## src/rtl/esdi_pkg.sv

```systemverilog
// rtl/esdi_pkg.sv - shared ESDI serial channel types, constants and parity helper
package esdi_pkg;

  localparam int ESDI_FRAME_BITS = 17;

  typedef enum logic [3:0] {
    IDLE,
    CMD_REQ,
    CMD_ACK,
    CHECK,
    DISPATCH,
    RSP_WAIT,
    ST_REQ,
    ST_SETUP,
    ST_ACK,
    DONE
  } esdi_state_e;

  // Parity bit that makes the 17-bit frame carry an odd number of ones.
  function automatic logic odd_parity(input logic [15:0] d);
    return ~^d;
  endfunction

endpackage

```

## src/rtl/esdi_sync.sv

```systemverilog
// rtl/esdi_sync.sv - N-flop synchronizer for asynchronous ESDI inputs
module esdi_sync #(
  parameter int N = 2
) (
  input  logic csr_aclk,
  input  logic csr_areset,
  input  logic d,
  output logic q
);

  logic [N-1:0] ff;

  always_ff @(posedge csr_aclk or posedge csr_areset) begin
    if (csr_areset) ff <= '0;
    else            ff <= {ff[N-2:0], d};
  end

  assign q = ff[N-1];

endmodule

```

## src/rtl/esdi_drive_cmd_responder.sv

```systemverilog
// rtl/esdi_drive_cmd_responder.sv - drive-side ESDI serial command receiver and status transmitter
module esdi_drive_cmd_responder
  import esdi_pkg::*;
#(
  parameter int SYNC_STAGES = 2,
  parameter int DATA_SETUP  = 6,
  parameter int BIT_TIMEOUT = 1_000_000
) (
  input  logic        csr_aclk,
  input  logic        csr_areset,
  input  logic        esdi_transfer_req,
  input  logic        esdi_command_data,
  output logic        esdi_transfer_ack,
  output logic        esdi_confstat_data,
  output logic        esdi_command_complete,
  output logic        esdi_attention,
  output logic        cmd_valid,
  input  logic        cmd_ready,
  output logic [15:0] cmd_data,
  input  logic        rsp_valid,
  output logic        rsp_ready,
  input  logic [15:0] rsp_data,
  input  logic        rsp_last,
  input  logic        rsp_nodata,
  input  logic        rsp_attention,
  output logic        parity_err,
  output logic        frame_timeout
);

  localparam int TW = $clog2(BIT_TIMEOUT + 1);
  localparam int SW = $clog2(DATA_SETUP + 1);
  localparam logic [4:0] LAST_BIT = 5'(ESDI_FRAME_BITS - 1);

  esdi_state_e state, state_nxt;
  logic        req_s, data_s, req_q;
  logic [16:0] cmd_shift, st_word;
  logic [4:0]  bit_cnt;
  logic [SW-1:0] setup_cnt;
  logic [TW-1:0] to_cnt;
  logic        last_q, rsp_att_q;

  logic ack_nxt, confstat_nxt, cc_nxt, attention_nxt;
  logic cmd_valid_nxt, rsp_ready_nxt, parity_err_nxt, frame_timeout_nxt;

  esdi_sync #(.N(SYNC_STAGES)) u_sync_req (
    .csr_aclk(csr_aclk), .csr_areset(csr_areset), .d(esdi_transfer_req), .q(req_s)
  );
  esdi_sync #(.N(SYNC_STAGES)) u_sync_data (
    .csr_aclk(csr_aclk), .csr_areset(csr_areset), .d(esdi_command_data), .q(data_s)
  );

  logic req_edge, rsp_fire, parity_ok, timed_chk, timed_cnt, timeout;
  assign req_edge  = req_s ^ req_q;
  assign rsp_fire  = rsp_valid && rsp_ready;
  assign parity_ok = ^cmd_shift;
  assign timed_chk = (state == CMD_REQ) || (state == CMD_ACK) ||
                     (state == ST_REQ)  || (state == ST_ACK);
  // The setup hold keeps counting so a stalled host is still measured from its req edge.
  assign timed_cnt = timed_chk || (state == ST_SETUP);
  assign timeout   = timed_chk && (to_cnt == TW'(BIT_TIMEOUT));
  assign cmd_data  = cmd_shift[16:1];

  always_ff @(posedge csr_aclk or posedge csr_areset) begin
    if (csr_areset) begin
      state     <= IDLE;
      req_q     <= 1'b0;
      cmd_shift <= '0;
      st_word   <= '0;
      bit_cnt   <= '0;
      setup_cnt <= '0;
      to_cnt    <= '0;
      last_q    <= 1'b0;
      rsp_att_q <= 1'b0;
    end else begin
      state  <= state_nxt;
      req_q  <= req_s;
      to_cnt <= (timed_cnt && !req_edge) ? to_cnt + 1'b1 : '0;
      case (state)
        IDLE: begin
          bit_cnt <= '0;
          if (req_s) begin
            cmd_shift <= {cmd_shift[15:0], data_s};
            rsp_att_q <= 1'b0;
          end
        end
        CMD_REQ: if (req_s) cmd_shift <= {cmd_shift[15:0], data_s};
        CMD_ACK: if (!req_s && bit_cnt != LAST_BIT) bit_cnt <= bit_cnt + 1'b1;
        RSP_WAIT: if (rsp_fire) begin
          last_q  <= rsp_last;
          bit_cnt <= '0;
          st_word <= {rsp_data, odd_parity(rsp_data)};
          if (rsp_nodata || rsp_last) rsp_att_q <= rsp_attention;
        end
        ST_REQ:   setup_cnt <= '0;
        ST_SETUP: setup_cnt <= setup_cnt + 1'b1;
        ST_ACK: if (!req_s) begin
          st_word <= {st_word[15:0], 1'b0};
          if (bit_cnt != LAST_BIT) bit_cnt <= bit_cnt + 1'b1;
        end
        default: ;
      endcase
    end
  end

  always_comb begin
    state_nxt = state;
    case (state)
      IDLE:     if (req_s) state_nxt = CMD_ACK;
      CMD_REQ:  if (req_s) state_nxt = CMD_ACK;
      CMD_ACK:  if (!req_s) state_nxt = (bit_cnt == LAST_BIT) ? CHECK : CMD_REQ;
      CHECK:    state_nxt = parity_ok ? DISPATCH : DONE;
      DISPATCH: if (cmd_ready) state_nxt = RSP_WAIT;
      RSP_WAIT: if (rsp_fire) state_nxt = rsp_nodata ? DONE : ST_REQ;
      ST_REQ:   if (req_s) state_nxt = ST_SETUP;
      ST_SETUP: if (setup_cnt == SW'(DATA_SETUP - 1)) state_nxt = ST_ACK;
      ST_ACK:   if (!req_s) state_nxt = (bit_cnt != LAST_BIT) ? ST_REQ :
                                        (last_q ? DONE : RSP_WAIT);
      DONE:     state_nxt = IDLE;
      default:  state_nxt = IDLE;
    endcase
    if (timeout) state_nxt = IDLE;
  end

  // Outputs are decoded from the next state so each one leaves a flop.
  always_comb begin
    ack_nxt           = (state_nxt == CMD_ACK) || (state_nxt == ST_ACK);
    cc_nxt            = (state_nxt == IDLE);
    cmd_valid_nxt     = (state_nxt == DISPATCH);
    rsp_ready_nxt     = (state_nxt == RSP_WAIT);
    parity_err_nxt    = (state == CHECK) && !parity_ok;
    frame_timeout_nxt = timeout;

    confstat_nxt = esdi_confstat_data;
    if (state == ST_REQ && req_s) confstat_nxt = st_word[16];
    if (state_nxt == IDLE)        confstat_nxt = 1'b0;

    attention_nxt = esdi_attention;
    if (state == IDLE && req_s) attention_nxt = 1'b0;
    if (parity_err_nxt)         attention_nxt = 1'b1;
    if (state == DONE)          attention_nxt = esdi_attention | rsp_att_q;
    if (timeout)                attention_nxt = 1'b1;
  end

  always_ff @(posedge csr_aclk or posedge csr_areset) begin
    if (csr_areset) begin
      esdi_transfer_ack     <= 1'b0;
      esdi_confstat_data    <= 1'b0;
      esdi_command_complete <= 1'b1;
      esdi_attention        <= 1'b0;
      cmd_valid             <= 1'b0;
      rsp_ready             <= 1'b0;
      parity_err            <= 1'b0;
      frame_timeout         <= 1'b0;
    end else begin
      esdi_transfer_ack     <= ack_nxt;
      esdi_confstat_data    <= confstat_nxt;
      esdi_command_complete <= cc_nxt;
      esdi_attention        <= attention_nxt;
      cmd_valid             <= cmd_valid_nxt;
      rsp_ready             <= rsp_ready_nxt;
      parity_err            <= parity_err_nxt;
      frame_timeout         <= frame_timeout_nxt;
    end
  end

endmodule

```

## config.mk

```make
export PLATFORM = ihp-sg13g2
export DESIGN_NAME = esdi_drive_cmd_responder
export DESIGN_NICKNAME = d
export VERILOG_FILES = /design/src/rtl/esdi_pkg.sv /design/src/rtl/esdi_sync.sv /design/src/rtl/esdi_drive_cmd_responder.sv
export SDC_FILE = /design/constraint.sdc
export NUM_CORES = 1
export LEC_CHECK = 0
export ABC_AREA = 1
export BUFFER_PORTS_ARGS = -buffer_cell sg13g2_buf_2
export CELL_PAD_IN_SITES_DETAIL_PLACEMENT = 1
export CELL_PAD_IN_SITES_GLOBAL_PLACEMENT = 2
export CORE_MARGIN = 18
export CORE_UTILIZATION = 38
export CTS_BUF_LIST = sg13g2_buf_8 sg13g2_buf_16
export DETAILED_ROUTE_END_ITERATION = 16
export PLACE_DENSITY = 0.82
export SYNTH_ARGS = -nofsm -noshare
export SYNTH_HDL_FRONTEND = slang
export SYNTH_SLANG_ARGS = --single-unit
```

## constraint.sdc

```tcl
create_clock -name csr_aclk -period 2.4 [get_ports csr_aclk]
set_clock_uncertainty 0.15 [all_clocks]
set_input_delay 0.48 -clock csr_aclk [delete_from_list [all_inputs] [get_ports csr_aclk]]
set_output_delay 0.48 -clock csr_aclk [all_outputs]
set_load 0.01 [all_outputs]
```

== Yosys cells after proc, flatten, opt, wreduce, memory -nomap -nowiden ==
Index checks and enable logic that the tools add are counted.
Word-level totals
  input port bits: 25
  register bits: 81
  logic and storage cells: 113
Cells by class
  $add $sub $neg: 3
  equal/unequal tests: 23
  mux-type cells: 34
  reductions and logical operators: 32
  bitwise operators: 2
Operators by type and width (count)
  two-way mux 4 bit: 12
  two-way mux 17 bit: 2
  one-hot mux 17 bit (2 select lines): 1
  one-hot mux 4 bit (8 select lines): 1
  equality test 4 x 3 -> 1 bit, second input constant: 6
  adder 20 x 1 -> 20 bit, second input constant: 1
  equality test 20 bit, second input constant: 1
  two-way mux 20 bit: 1
  two-way mux 5 bit: 4
  one-hot mux 5 bit (4 select lines): 1
  XOR reduction 17 bit: 1
  XNOR reduction 16 bit: 1
  equality test 4 x 2 -> 1 bit, second input constant: 3
  equality test 4 bit, second input constant: 3
  two-way mux 1 bit: 9
  zero test 4 bit: 2
  nonzero test 2 bit: 4
  nonzero test 4 bit: 2
  logical AND 1 bit: 7
  logical OR 1 bit: 6
  inequality test 2 x 1 -> 1 bit, second input constant: 3
  inequality test 2 bit, second input constant: 3
  one-hot mux 3 bit (2 select lines): 1
  adder 5 x 1 -> 5 bit, second input constant: 1
  other kinds (15): 18

== Longest topological paths before layout ==
Gate-level depths: netlist of run 1.
  depth in word-level cells: 8
  mapped depth: 15
  mapped depth without buffers: 15

== Modules after synthesis ==
From an unflattened synthesis of run 1, not the netlist that was laid out.
Unflattened totals
  cells, all modules: 493
  area total of the unflattened synthesis: 7382.7 um^2
Modules (own cells, without submodules)
  esdi_drive_cmd_responder: instances 1, area each 7172.2 um^2, sequential area each 3772.1 um^2, cells each 487
  esdi_sync: instances 2, area each 105.2 um^2, sequential area each 98.0 um^2, cells each 3

== Worst setup path after synthesis of run 1 ==
No wires, ideal clock.
  path kind: reg2reg
  from: register to_cnt[0]
  to: register to_cnt[19]
  arrival time: 1.442 ns
  setup slack: 0.689 ns
  setup time: 0.119 ns
  stages on the path, launching flop included: 12
  path through: dfrbpq_1 nand2_2 nor3_2 nand4_1 nor3_2 nand3_1 nor3_2 nand3_1 nor3_2 nand2_2 nand2_2 nor2b_2
On the way
  word-level cells in the longest chain between the ends: 2
RTL lines
  start: declaration: line esdi_drive_cmd_responder.sv:39  | logic [TW-1:0] to_cnt;
  start signal: assignment: line esdi_drive_cmd_responder.sv:77  | to_cnt <= (timed_cnt && !req_edge) ? to_cnt + 1'b1 : '0;
  adder 20 x 1 -> 20 bit: line esdi_drive_cmd_responder.sv:77
  two-way mux 20 bit: line esdi_drive_cmd_responder.sv:77
Every way passes these cells.
A chain may end at the register's enable or synchronous reset.

== Final worst setup path of run 1 ==
  from: register state[2]
  to: register st_word[3]
On the way
  word-level cells in the longest chain between the ends: 3
  elaborated cells between the ends (all ways): 7
RTL lines
  start: declaration: line esdi_drive_cmd_responder.sv:34  | esdi_state_e state, state_nxt;
  start signal: assignment: line esdi_drive_cmd_responder.sv:75  | state <= state_nxt;
  equality test 4 bit or equality test 4 x 3 -> 1 bit (tied branches): line esdi_drive_cmd_responder.sv:78  | case (state)
  inequality test 2 bit (no source line) or nonzero test 2 bit (tied branches)
  AND reduction 3 bit (no source line)
  end signal: assignment: line esdi_drive_cmd_responder.sv:91  | st_word <= {rsp_data, odd_parity(rsp_data)};
  end signal: assignment: line esdi_drive_cmd_responder.sv:97  | st_word <= {st_word[15:0], 1'b0};
  end: declaration: line esdi_drive_cmd_responder.sv:36  | logic [16:0] cmd_shift, st_word;
Parallel ways exist; a longest one is shown, timed or not.

==> summary.md, run 1 <==
| Metric | Value |
|---|---|
| Fmax | `0.481 GHz` |
| Port Buffers | `48` |
| Final non-filler cell total | `549` |
| Setup TNS | `0 ns` |
| Failing checks | `max-fanout violations` |
| I/O pin cnt | `49` |
| Total GRT Usage | `6.22%` |
| Startpoint types | `flop` |
| Sequential share of the synthesized area | `54.0%` |
| First-pass GRT wire length | `21,800 um` |
| # placed instances | `517` |
| Initial Util | `38.9%` |
| Final period util | `86.6%` |
| Footprint of the multi-input gates | `0.00282 mm^2` |
| Commonest non-fill, non-tap cell in the layout | `inv_1` |
| Worst-path fanout max | `8` |
| Seq cells post-synth | `81` |
| Synth warnings | `1` |
| Max-fanout violation count | `1` |
| Reg2Reg Depth | `12` |
| Core box area | `0.0189 mm^2` |
| Fin. max-slew vios | `0` |
| FILL cells | `about 1,300` |
| N_diodes | `0` |
| Longest Clk Path Bufs | `2` |
| CTS tree | `built` |
| GRT overflow | `0` |
| DR WL/cell | `roughly 24 um` |
| Initial DRC Count | `172` |
| # DRC | `0` |
| PwrDens | `between 600 and 700 mW/mm^2` |
| # rows | `36` |
| Hold_sp | `u_sync_data.ff[0]` |
| Gpl congestion | `0.478` |
| R2r startpoint | `state[2]` |
| Worst-margin pin slew | `0.340 ns` |
| P&R area growth vs syn | `17.5%` |
| Maximum VDD drop | `10,500 uV` |
| Max Cap Viol | `0` |
| Clock Sink Count | `just over 80` |
| Hold bufs inserted after CTS | `0` |
| Worst-path clk slew | `0.03 ns` |
| Worst path most repeated cell | `inv_1` |
| CP max stage delay | `0.29 ns` |
| DR pass1 iterations | `4` |
| # resized after CTS | `0` |
| DP Wirelength | `approximately 10,000 um` |
| Setup CP Type | `flop to flop` |
| Die X | `175 um` |
| Reg-to-Reg End | `st_word[3]` |
| H-tree levels | `4` |
| Post-synthesis cell count | `between 400 and 500` |
| Tap Cells | `0` |
| CP Capture Type | `flop` |
| Routed vias/inst | `roughly 5.7` |
| Synthesized cell area | `0.00735 mm^2` |
| Clk root buf | `buf_8` |
| Most frequent cells in the layout | `83 x inv_1, 81 x dfrbpq_1, 64 x nand2_1` |
| Critical path required time | `approximately 2.4 ns` |
| Hold Path Class | `flop to flop` |
| Layout cell share with drive strength beyond 1 | `14.6%` |
| LEAKAGE | `roughly 0.65 uW` |
| Post-CTS Setup Inserts | `0` |
| Via count | `3,108` |
| Seq. cell area | `0.00397 mm^2` |
| RSZ-0062 raised after global routing | `no` |
| Slew headroom | `86.4%` |
| Initial antenna violation count | `0` |
| Nets@finish | `561` |
| Routed Antenna Nets | `0` |
| Crit path cell chain | `inv_1, nor2_1, inv_1, nor3_1, inv_1, nor2_1, inv_1, nand2_1, buf_2, buf_1, nand2_1, o21ai_1` |
| Die Area | `0.0306 mm^2` |
| Worst Hold Depth | `0` |
| Clk Latency, worst-skew pair | `a little under 0.3 ns` |
| Largest net degree at the start of global routing | `17` |
| Min cycle time layout | `2.08 ns` |
| Final setup fails | `0` |
| Vias in the first global route | `3,425` |
| CP max-delay cell | `nor3_1` |
| Flop2flop setup slack | `0.32 ns` |
| Crit path DAT | `2.09 ns` |
| Status | `finished with violations` |
| Synth cell types | `24` |
| Hold Path End | `u_sync_data.ff[1]` |
| Total CTS buffers | `17` |
| Final hold violations | `0` |
| Die H | `175 um` |
| Post-Route WL | `13,300 um` |
| Syn nets | `slightly below 500` |
| Avg Cell Area, Syn | `15.7 um^2` |
-- how the worst max path moves through the flow --
| stage | startpoint | end | slack, ns | cells after the start |
|---|---|---|---|---|
| floorplan | csr_areset | bit_cnt[0] | 0.16 | 1 |
| global placement | state[2] | st_word[3] | 0.47 | 12 |
| detailed placement | to_cnt[0] | to_cnt[19] | 0.41 | 11 |
| CTS | state[2] | st_word[3] | 0.34 | 12 |
| global route | state[2] | st_word[3] | 0.10 | 12 |
| finish | state[2] | st_word[3] | 0.32 | 12 |
-- critical path, delay by kind of cell (launching register included) --
family | cells | cell delay (ns)
AO/OA/AOI/OAI | 1 | 0.05
flip-flops | 1 | 0.18
buffers and inverters | 6 | 0.72
AND/OR/NAND/NOR | 5 | 0.85
-- power breakdown --
part / internal (uW) / switching [uW]
clock network: 1020 / 463
registers: 2360 / 162
logic: 593 / 697
total: 3960 / 1320
-- cell families (layout without fill, tap and decap cells) --
logic type / Yosys count / count (layout) / synth area share, %
DFF: 81 / 81 / 54.0
and+or+nand+nor: 188 / 188 / 21.1
xor gates and xnor gates: 31 / 31 / 6.13
AOI/OAI and AO/OA: 59 / 59 / 7.46
buffers and inverters: 94 / 175 / 7.61
muxes: 15 / 15 / 3.70
-- final cells by class --
type                    count  area share [%]
clock buffers              17            8.68
flip-flops and latches     81            46.0
repair buffers             75            7.44
clock inverters            15           0.946
multi-input cells         293            32.7
inverters                  68            4.29
-- cell usage after synthesis --
cell type | number | area, um^2
nor3_2 | 4 | 65.3
nor3_1 | 25 | 227
inv_1 | 68 | 370
dfrbpq_1 | 81 | 3970
xor2_1 | 7 | 102
mux2_1 | 15 | 272
nor4_1 | 6 | 65.3
nor2_2 | 1 | 10.9
and2_1 | 1 | 9.07
nand3_1 | 13 | 118
nor2_1 | 54 | 392
nor2b_2 | 1 | 12.7
nand2_1 | 64 | 464
nand4_1 | 4 | 43.5
nand2_2 | 3 | 32.7
or2_1 | 1 | 9.07
a22oi_1 | 4 | 43.4
o21ai_1 | 43 | 390
xnor2_1 | 24 | 348
nor2b_1 | 5 | 45.4
buf_1 | 26 | 189
a21oi_1 | 11 | 99.8
a221oi_1 | 1 | 14.5
nand2b_1 | 6 | 54.4
-- metrics by stage --
step	utilization (%)	power [uW]	hold WS [ns]	instance area [um^2]	worst slack, ns
6_report	45.7	5290	0.0484	8630	0.322
5_1_grt	45.7	5570	0.0529	8630	0.102
4_1_cts	45.7	5340	0.0504	8630	0.344
3_5_place_dp	41.3	3840	0.0424	7800	0.409
3_3_place_gp	41.3	3790	0.0346	7800	0.473
2_1_floorplan	-	3460	0.0336	7350	0.158
-- state kept, by name, indices dropped and copies added (netlist names), 2 cells and up --
register,count
cmd_shift,17
setup_cnt,3
state,4
u_sync_data.ff,2
st_word,17
bit_cnt,5
to_cnt,20
u_sync_req.ff,2
-- metal layers --
layer   GRT usage [%]  wire length [um]  up-vias
Metal4              0               130        0
Metal3           8.86              5520       26
Metal5              0                 0        -
Metal2           17.0              7610     1384
Metal1              -                 -     1698
Power figures use the tool's default switching activity.
==> run 2: changes to the inputs <==
--- a/config.mk
+++ b/config.mk
@@ -7,13 +7,14 @@
 export LEC_CHECK = 0
 export ABC_AREA = 1
 export BUFFER_PORTS_ARGS = -buffer_cell sg13g2_buf_2
+export CAP_MARGIN = 20
 export CELL_PAD_IN_SITES_DETAIL_PLACEMENT = 1
 export CELL_PAD_IN_SITES_GLOBAL_PLACEMENT = 2
 export CORE_MARGIN = 18
-export CORE_UTILIZATION = 38
+export CORE_UTILIZATION = 35
 export CTS_BUF_LIST = sg13g2_buf_8 sg13g2_buf_16
 export DETAILED_ROUTE_END_ITERATION = 16
-export PLACE_DENSITY = 0.82
+export PLACE_DENSITY = 0.79
 export SYNTH_ARGS = -nofsm -noshare
 export SYNTH_HDL_FRONTEND = slang
 export SYNTH_SLANG_ARGS = --single-unit
==> constraint.sdc (replaced) <==
create_clock -name csr_aclk -period 1.8 [get_ports csr_aclk]
set_clock_uncertainty 0.15 [all_clocks]
set_input_delay 0.36 -clock csr_aclk [delete_from_list [all_inputs] [get_ports csr_aclk]]
set_output_delay 0.36 -clock csr_aclk [all_outputs]
set_load 0.01 [all_outputs]
==> run 2 against run 1 <==
  * The flow still finishes with violations (max-fanout violations)
  * Hold slack got worse by 0.0042 ns
  * Utilization down 3.1 points
  * First-iteration DRC count fell by 2.3%
  * Total power is 34% higher
  * Clock power increased by 32%
  * Maximum frequency grew 19%
  * Routed wire length about the same
  * Cell area grew 2.6%
  * Sequential power rose by 33%
  * Critical path type unchanged
  * Critical endpoint is now to_cnt[16]
==> summary.md, run 2 (synthesis gave the netlist of run 1 again) <==
| Metric | Value |
|---|---|
| Startpoint types | `flop` |
| Clk root buf | `buf_8` |
| Gpl congestion | `0.488` |
| Fmax | `0.571 GHz` |
| Die Area | `0.0327 mm^2` |
| Maximum VDD drop | `17,600 uV` |
| Hold_sp | `u_sync_data.ff[0]` |
| Register bank with the most flops | `to_cnt` |
| Max-fanout violation count | `1` |
| Total GRT Usage | `5.66%` |
| LEAKAGE | `between 0.7 and 0.8 uW` |
| R2r startpoint | `to_cnt[1]` |
| Flop2flop setup slack | `between 0.04 and 0.05 ns` |
| GRT overflow | `0` |
| RSZ-0062 raised after global routing | `yes` |
| Worst-path clk slew | `0.03 ns` |
| Max Cap Viol | `0` |
| Initial antenna violation count | `0` |
| Critical path required time | `1.82 ns` |
| Hold Slack | `0.0442 ns` |
| PwrDens | `around 800 mW/mm^2` |
| Min cycle time layout | `approximately 1.8 ns` |
| Status | `finished with violations` |
| H-tree levels | `4` |
| DR WL/cell | `between 20 and 25 um` |
| Commonest non-fill, non-tap cell in the layout | `inv_1` |
| Die X | `181 um` |
| Crit path DAT | `1.77 ns` |
| Largest net degree at the start of global routing | `17` |
| DP Wirelength | `10,300 um` |
| Vias in the first global route | `3,395` |
| Port Buffers | `48` |
| FILL cells | `1,471` |
| Power Total | `7090 uW` |
| Longest Clk Path Bufs | `2` |
| Seq. cell area | `0.00397 mm^2` |
| First-pass GRT wire length | `21,700 um` |
| Final Cell Area | `slightly below 0.009 mm^2` |
| Routed vias/inst | `5.50` |
| DR pass1 iterations | `4` |
| Worst Hold Depth | `0` |
| Regs by FF count | `to_cnt x20, cmd_shift x17, st_word x17` |
| Hold Path End | `u_sync_data.ff[1]` |
| Slew headroom | `89.8%` |
| Setup CP Type | `flop to flop` |
| Hold Path Class | `flop to flop` |
| Worst-margin pin slew | `roughly 0.26 ns` |
| Footprint of the multi-input gates | `0.00286 mm^2` |
| N_diodes | `0` |
| CP Capture Type | `flop` |
| Total CTS buffers | `17` |
| # rows | `38` |
| Final period util | `between 90% and 100%` |
| Tap Cells | `0` |
| CTS tree | `built` |
| Routed Antenna Nets | `0` |
| Worst-path fanout max | `3` |
| Failing checks | `max-fanout violations` |
| Via count | `3,146` |
| Max reg flops | `20` |
| Reg2Reg Depth | `12` |
| Clock Sink Count | `81` |
| Initial Util | `between 30% and 40%` |
| Die H | `181 um` |
| Final setup fails | `0` |
| Nets@finish | `584` |
| Area after DPL | `0.00787 mm^2` |
| I/O pin cnt | `49` |
| Setup TNS | `0 ns` |
| Layout cell share with drive strength beyond 1 | `15.4%` |
| Initial DRC Count | `168` |
| Post-Route WL | `13,300 um` |
| Fin. max-slew vios | `0` |
| P&R area growth vs syn | `20.5%` |
| Final hold violations | `0` |
| Reg-to-Reg End | `to_cnt[16]` |
| Most frequent cells in the layout | `81 x inv_1, 79 x dfrbpq_1, 63 x nand2_1` |
| Core box area | `0.0208 mm^2` |
| # DRC | `0` |
| Clk Latency, worst-skew pair | `0.29 ns` |
run 2: cell types whose count changed in the layout (fill, tap and decap cells not counted), sizes merged:
cell	before	now
dlygate4sd3	0	2
buf	92	113
run 2: power breakdown:
group	total (uW)	internal [uW]	switching, uW
logic	1770	817	956
registers	3360	3150	218
clock network	1960	1350	602
total	7090	5310	1780
run 2: worst max-delay path: stages (launching register included):
cell and delay, ns:
dfrbpq_2 0.19, nand2_2 0.06, nor3_2 0.09, nand4_1 0.19, nor3_2 0.14, nand3_1 0.13, nor3_2 0.10, nand3_1 0.16
buf_1 0.11, nor2_2 0.07, and2_1 0.11, buf_1 0.08, nor2_1 0.04
run 2: area by class of cell:
| type | count | share of cell area (%) |
|---|---|---|
| flip-flops and latches | 81 | 44.9 |
| clock buffers | 17 | 8.46 |
| inverters | 68 | 4.22 |
| clock inverters | 15 | 0.922 |
| repair buffers | 98 | 9.26 |
| multi-input cells | 293 | 32.3 |
run 2: how the worst max path moves through the flow:
stage	startpoint	to	slack [ns]
after floorplan	to_cnt[0]	to_cnt[19]	0.09
after global placement	to_cnt[0]	to_cnt[19]	0.13
after detailed placement	to_cnt[0]	to_cnt[19]	0.02
after CTS	to_cnt[0]	to_cnt[17]	-0.003
after global routing	to_cnt[1]	to_cnt[16]	-0.12
final	to_cnt[1]	to_cnt[16]	0.05
run 2: what timing repair did:
item                                   CTS  global route
cloned                                   0             0
setup endpoints to repair                1             8
gates resized for setup                  0            11
endpoints found under the hold margin    2             0
pin swaps                                1             4
setup buffers                            1            10
hold buffers                             2             0
run 2: through the flow:
| stage | worst slack (ns) | util, % | std cells |
|---|---|---|---|
| after CTS | -0.00266 | 42.1 | 562 |
| after global placement | 0.129 | 37.9 | 527 |
| after floorplan | 0.0890 | - | 468 |
| final | 0.0482 | 42.7 | 572 |
| after detailed placement | 0.0187 | 37.9 | 527 |
| after global routing | -0.116 | 42.7 | 572 |
run 2: per-layer routing:
| metal | track usage (%) | up-vias | routed length [um] |
|---|---|---|---|
| Metal2 | 14.8 | 1377 | 7650 |
| Metal5 | 0 | - | 0 |
| Metal3 | 8.51 | 20 | 5470 |
| Metal4 | 0.0684 | 0 | 139 |
| Metal1 | - | 1749 | - |
==> run 3: changes to the inputs <==
--- a/config.mk
+++ b/config.mk
@@ -15,6 +15,7 @@
 export CTS_BUF_LIST = sg13g2_buf_8 sg13g2_buf_16
 export DETAILED_ROUTE_END_ITERATION = 16
 export PLACE_DENSITY = 0.79
+export REMOVE_ABC_BUFFERS = 1
 export SYNTH_ARGS = -nofsm -noshare
 export SYNTH_HDL_FRONTEND = slang
 export SYNTH_SLANG_ARGS = --single-unit
==> run 3 against run 2 <==
  * The run still ends with max-fanout violations unresolved
  * Total power decreased by 0.68%
  * Maximum frequency increased by 1.2%
  * Utilization decreased by 0.061 points
  * Sequential share of layout area increased by 0.064 points
  * First-iteration DRC count decreased by 25%
  * Global-route usage increased by 0.11 points
  * Routed wire length increased by 2.2%
  * Cell area decreased by 0.14%
  * Combinational power decreased by 2%
  * Die area unchanged
  * Flip-flop and latch count unchanged
  * Clock power about the same
  * Critical path type unchanged
  * Largest cell class unchanged
  * Highest routed layer unchanged
==> summary.md, run 3 (synthesis gave the netlist of run 1 again) <==
| Metric | Value |
|---|---|
| Status | `finished with violations` |
| Failing checks | `max-fanout violations` |
| Initial DRC Count | `126` |
| Crit path DAT | `1.74 ns` |
| Max Cap Viol | `0` |
| Delay-heaviest family, CP | `simple AND/OR/NAND/NOR gates` |
| DR WL/cell | `about 24 um` |
| Slew headroom | `86.0%` |
| Final Cell Area | `0.00884 mm^2` |
| I/O pin cnt | `around 50` |
| Die X | `181 um` |
| Setup CP Type | `flop to flop` |
| Placement Setup Slack | `0.0577 ns` |
| Crit path cell chain | `nand2_2, nor3_2, nand4_1, nor3_2, nand3_1, nor3_2, nand3_1, buf_1, nor2_2, and2_2, nor2_2, nor3_2` |
| DP Wirelength | `about 11,000 um` |
| Tap Cells | `0` |
| Clk root buf | `buf_8` |
| FILL cells | `1,454` |
| Final non-filler cell total | `570` |
| DR pass1 iterations | `4` |
| Final hold violations | `0` |
| Hold Slack | `0.0429 ns` |
| Longest Clk Path Bufs | `2` |
| Worst-path clk slew | `0.03 ns` |
| Layout cell share with drive strength beyond 1 | `15.6%` |
| Max-fanout violation count | `1` |
| Die Area | `0.0327 mm^2` |
| Nets@finish | `roughly 580` |
| Worst-path fanout max | `3` |
| Power Total | `7040 uW` |
| P&R area growth vs syn | `20.3%` |
| Final setup fails | `0` |
| Gpl congestion | `about 0.5` |
| First-pass GRT wire length | `roughly 22,000 um` |
| Initial antenna violation count | `0` |
| Vias in the first global route | `3,422` |
| Most frequent cells in the layout | `81 x inv_1, 79 x dfrbpq_1, 64 x nand2_1` |
| Maximum VDD drop | `8420 uV` |
| Largest net degree at the start of global routing | `17` |
| # DRC | `0` |
| Max reg flops | `20` |
| Total GRT Usage | `just under 6%` |
| Port Buffers | `48` |
| CP Capture Type | `flop` |
| CTS tree | `built` |
| Worst Path Buf+Inv | `1` |
| Routed vias/inst | `5.60` |
| Min cycle time layout | `1.73 ns` |
| N_diodes | `0` |
| Initial Util | `35.4%` |
| Clk Latency, worst-skew pair | `0.29 ns` |
| Worst-margin pin slew | `0.350 ns` |
| GRT overflow | `0` |
| Startpoint types | `flop` |
| RSZ-0062 raised after global routing | `yes` |
| Fin. max-slew vios | `0` |
| Die H | `181 um` |
| Post-Route WL | `13,500 um` |
| Final period util | `approximately 96%` |
| Final setup margin | `0.0685 ns` |
| Total CTS buffers | `17` |
| Worst path most repeated cell | `nor3_2` |
| Fmax | `0.578 GHz` |
| Core box area | `roughly 0.021 mm^2` |
| LEAKAGE | `0.742 uW` |
| CP max stage delay | `0.19 ns` |
| Critical path required time | `1.81 ns` |
| Routed Antenna Nets | `0` |
| CP max-delay cell | `dfrbpq_2` |
| # placed instances | `between 500 and 600` |
| Commonest non-fill, non-tap cell in the layout | `inv_1` |
| H-tree levels | `4` |
| Area after DPL | `around 0.008 mm^2` |
| Regs by FF count | `to_cnt x20, cmd_shift x17, st_word x17` |
| Via count | `3,193` |
| Hold Path Class | `flop to flop` |
| Register bank with the most flops | `to_cnt` |
| # rows | `38` |
| PwrDens | `797 mW/mm^2` |
| Clock Sink Count | `81` |
run 3: report_power, final:
part / internal, uW / switching (uW)
sequential: 3150 / 212
clock: 1350 / 598
combinational: 809 / 925
total: 5310 / 1740
run 3: final cells by class:
cell class	count	area, um^2	share of cell area (%)
Sequential cell	81	3970	44.9
Multi-Input combinational cell	293	2860	32.3
Timing Repair Buffer	96	804	9.09
Clock buffer	17	749	8.48
Inverter	68	374	4.23
Clock inverter	15	81.6	0.924
run 3: what timing repair did:
| action | in CTS | in global routing |
|---|---|---|
| setup buffers | 0 | 9 |
| endpoints found under the setup margin | 0 | 20 |
| hold endpoints to repair | 2 | 0 |
| resized for setup | 0 | 14 |
| hold buffers | 2 | 0 |
run 3: path summary, 6_finish.rpt:
kind                                    from                end  slack [ns]  depth (start not counted)
min in group asynchronous         csr_areset          to_cnt[2]        0.33                          3
hold reg to reg            u_sync_data.ff[0]  u_sync_data.ff[1]        0.04                          0
max in group asynchronous         csr_areset      cmd_shift[14]        0.80                          4
hold / removal             u_sync_data.ff[0]  u_sync_data.ff[1]        0.04                          0
setup / recovery                   to_cnt[1]         to_cnt[17]        0.07                         12
setup reg to reg                   to_cnt[1]         to_cnt[17]        0.07                         12
run 3: through the flow:
stage / utilization [%] / TNS [ns]
after floorplan: - / -36.69
after global placement: 37.9 / 0
after detailed placement: 37.9 / 0
after CTS: 42.1 / 0
after global routing: 42.6 / -0.238
final: 42.6 / 0
run 3: layer usage:
metal	part of all wire, %	wire length [um]	global-route usage (%)	vias up
Metal5	0	0	0	-
Metal4	1.1	153	0.0684	0
Metal3	41	5510	8.50	25
Metal2	58	7880	15.3	1420
Metal1	-	-	-	1748
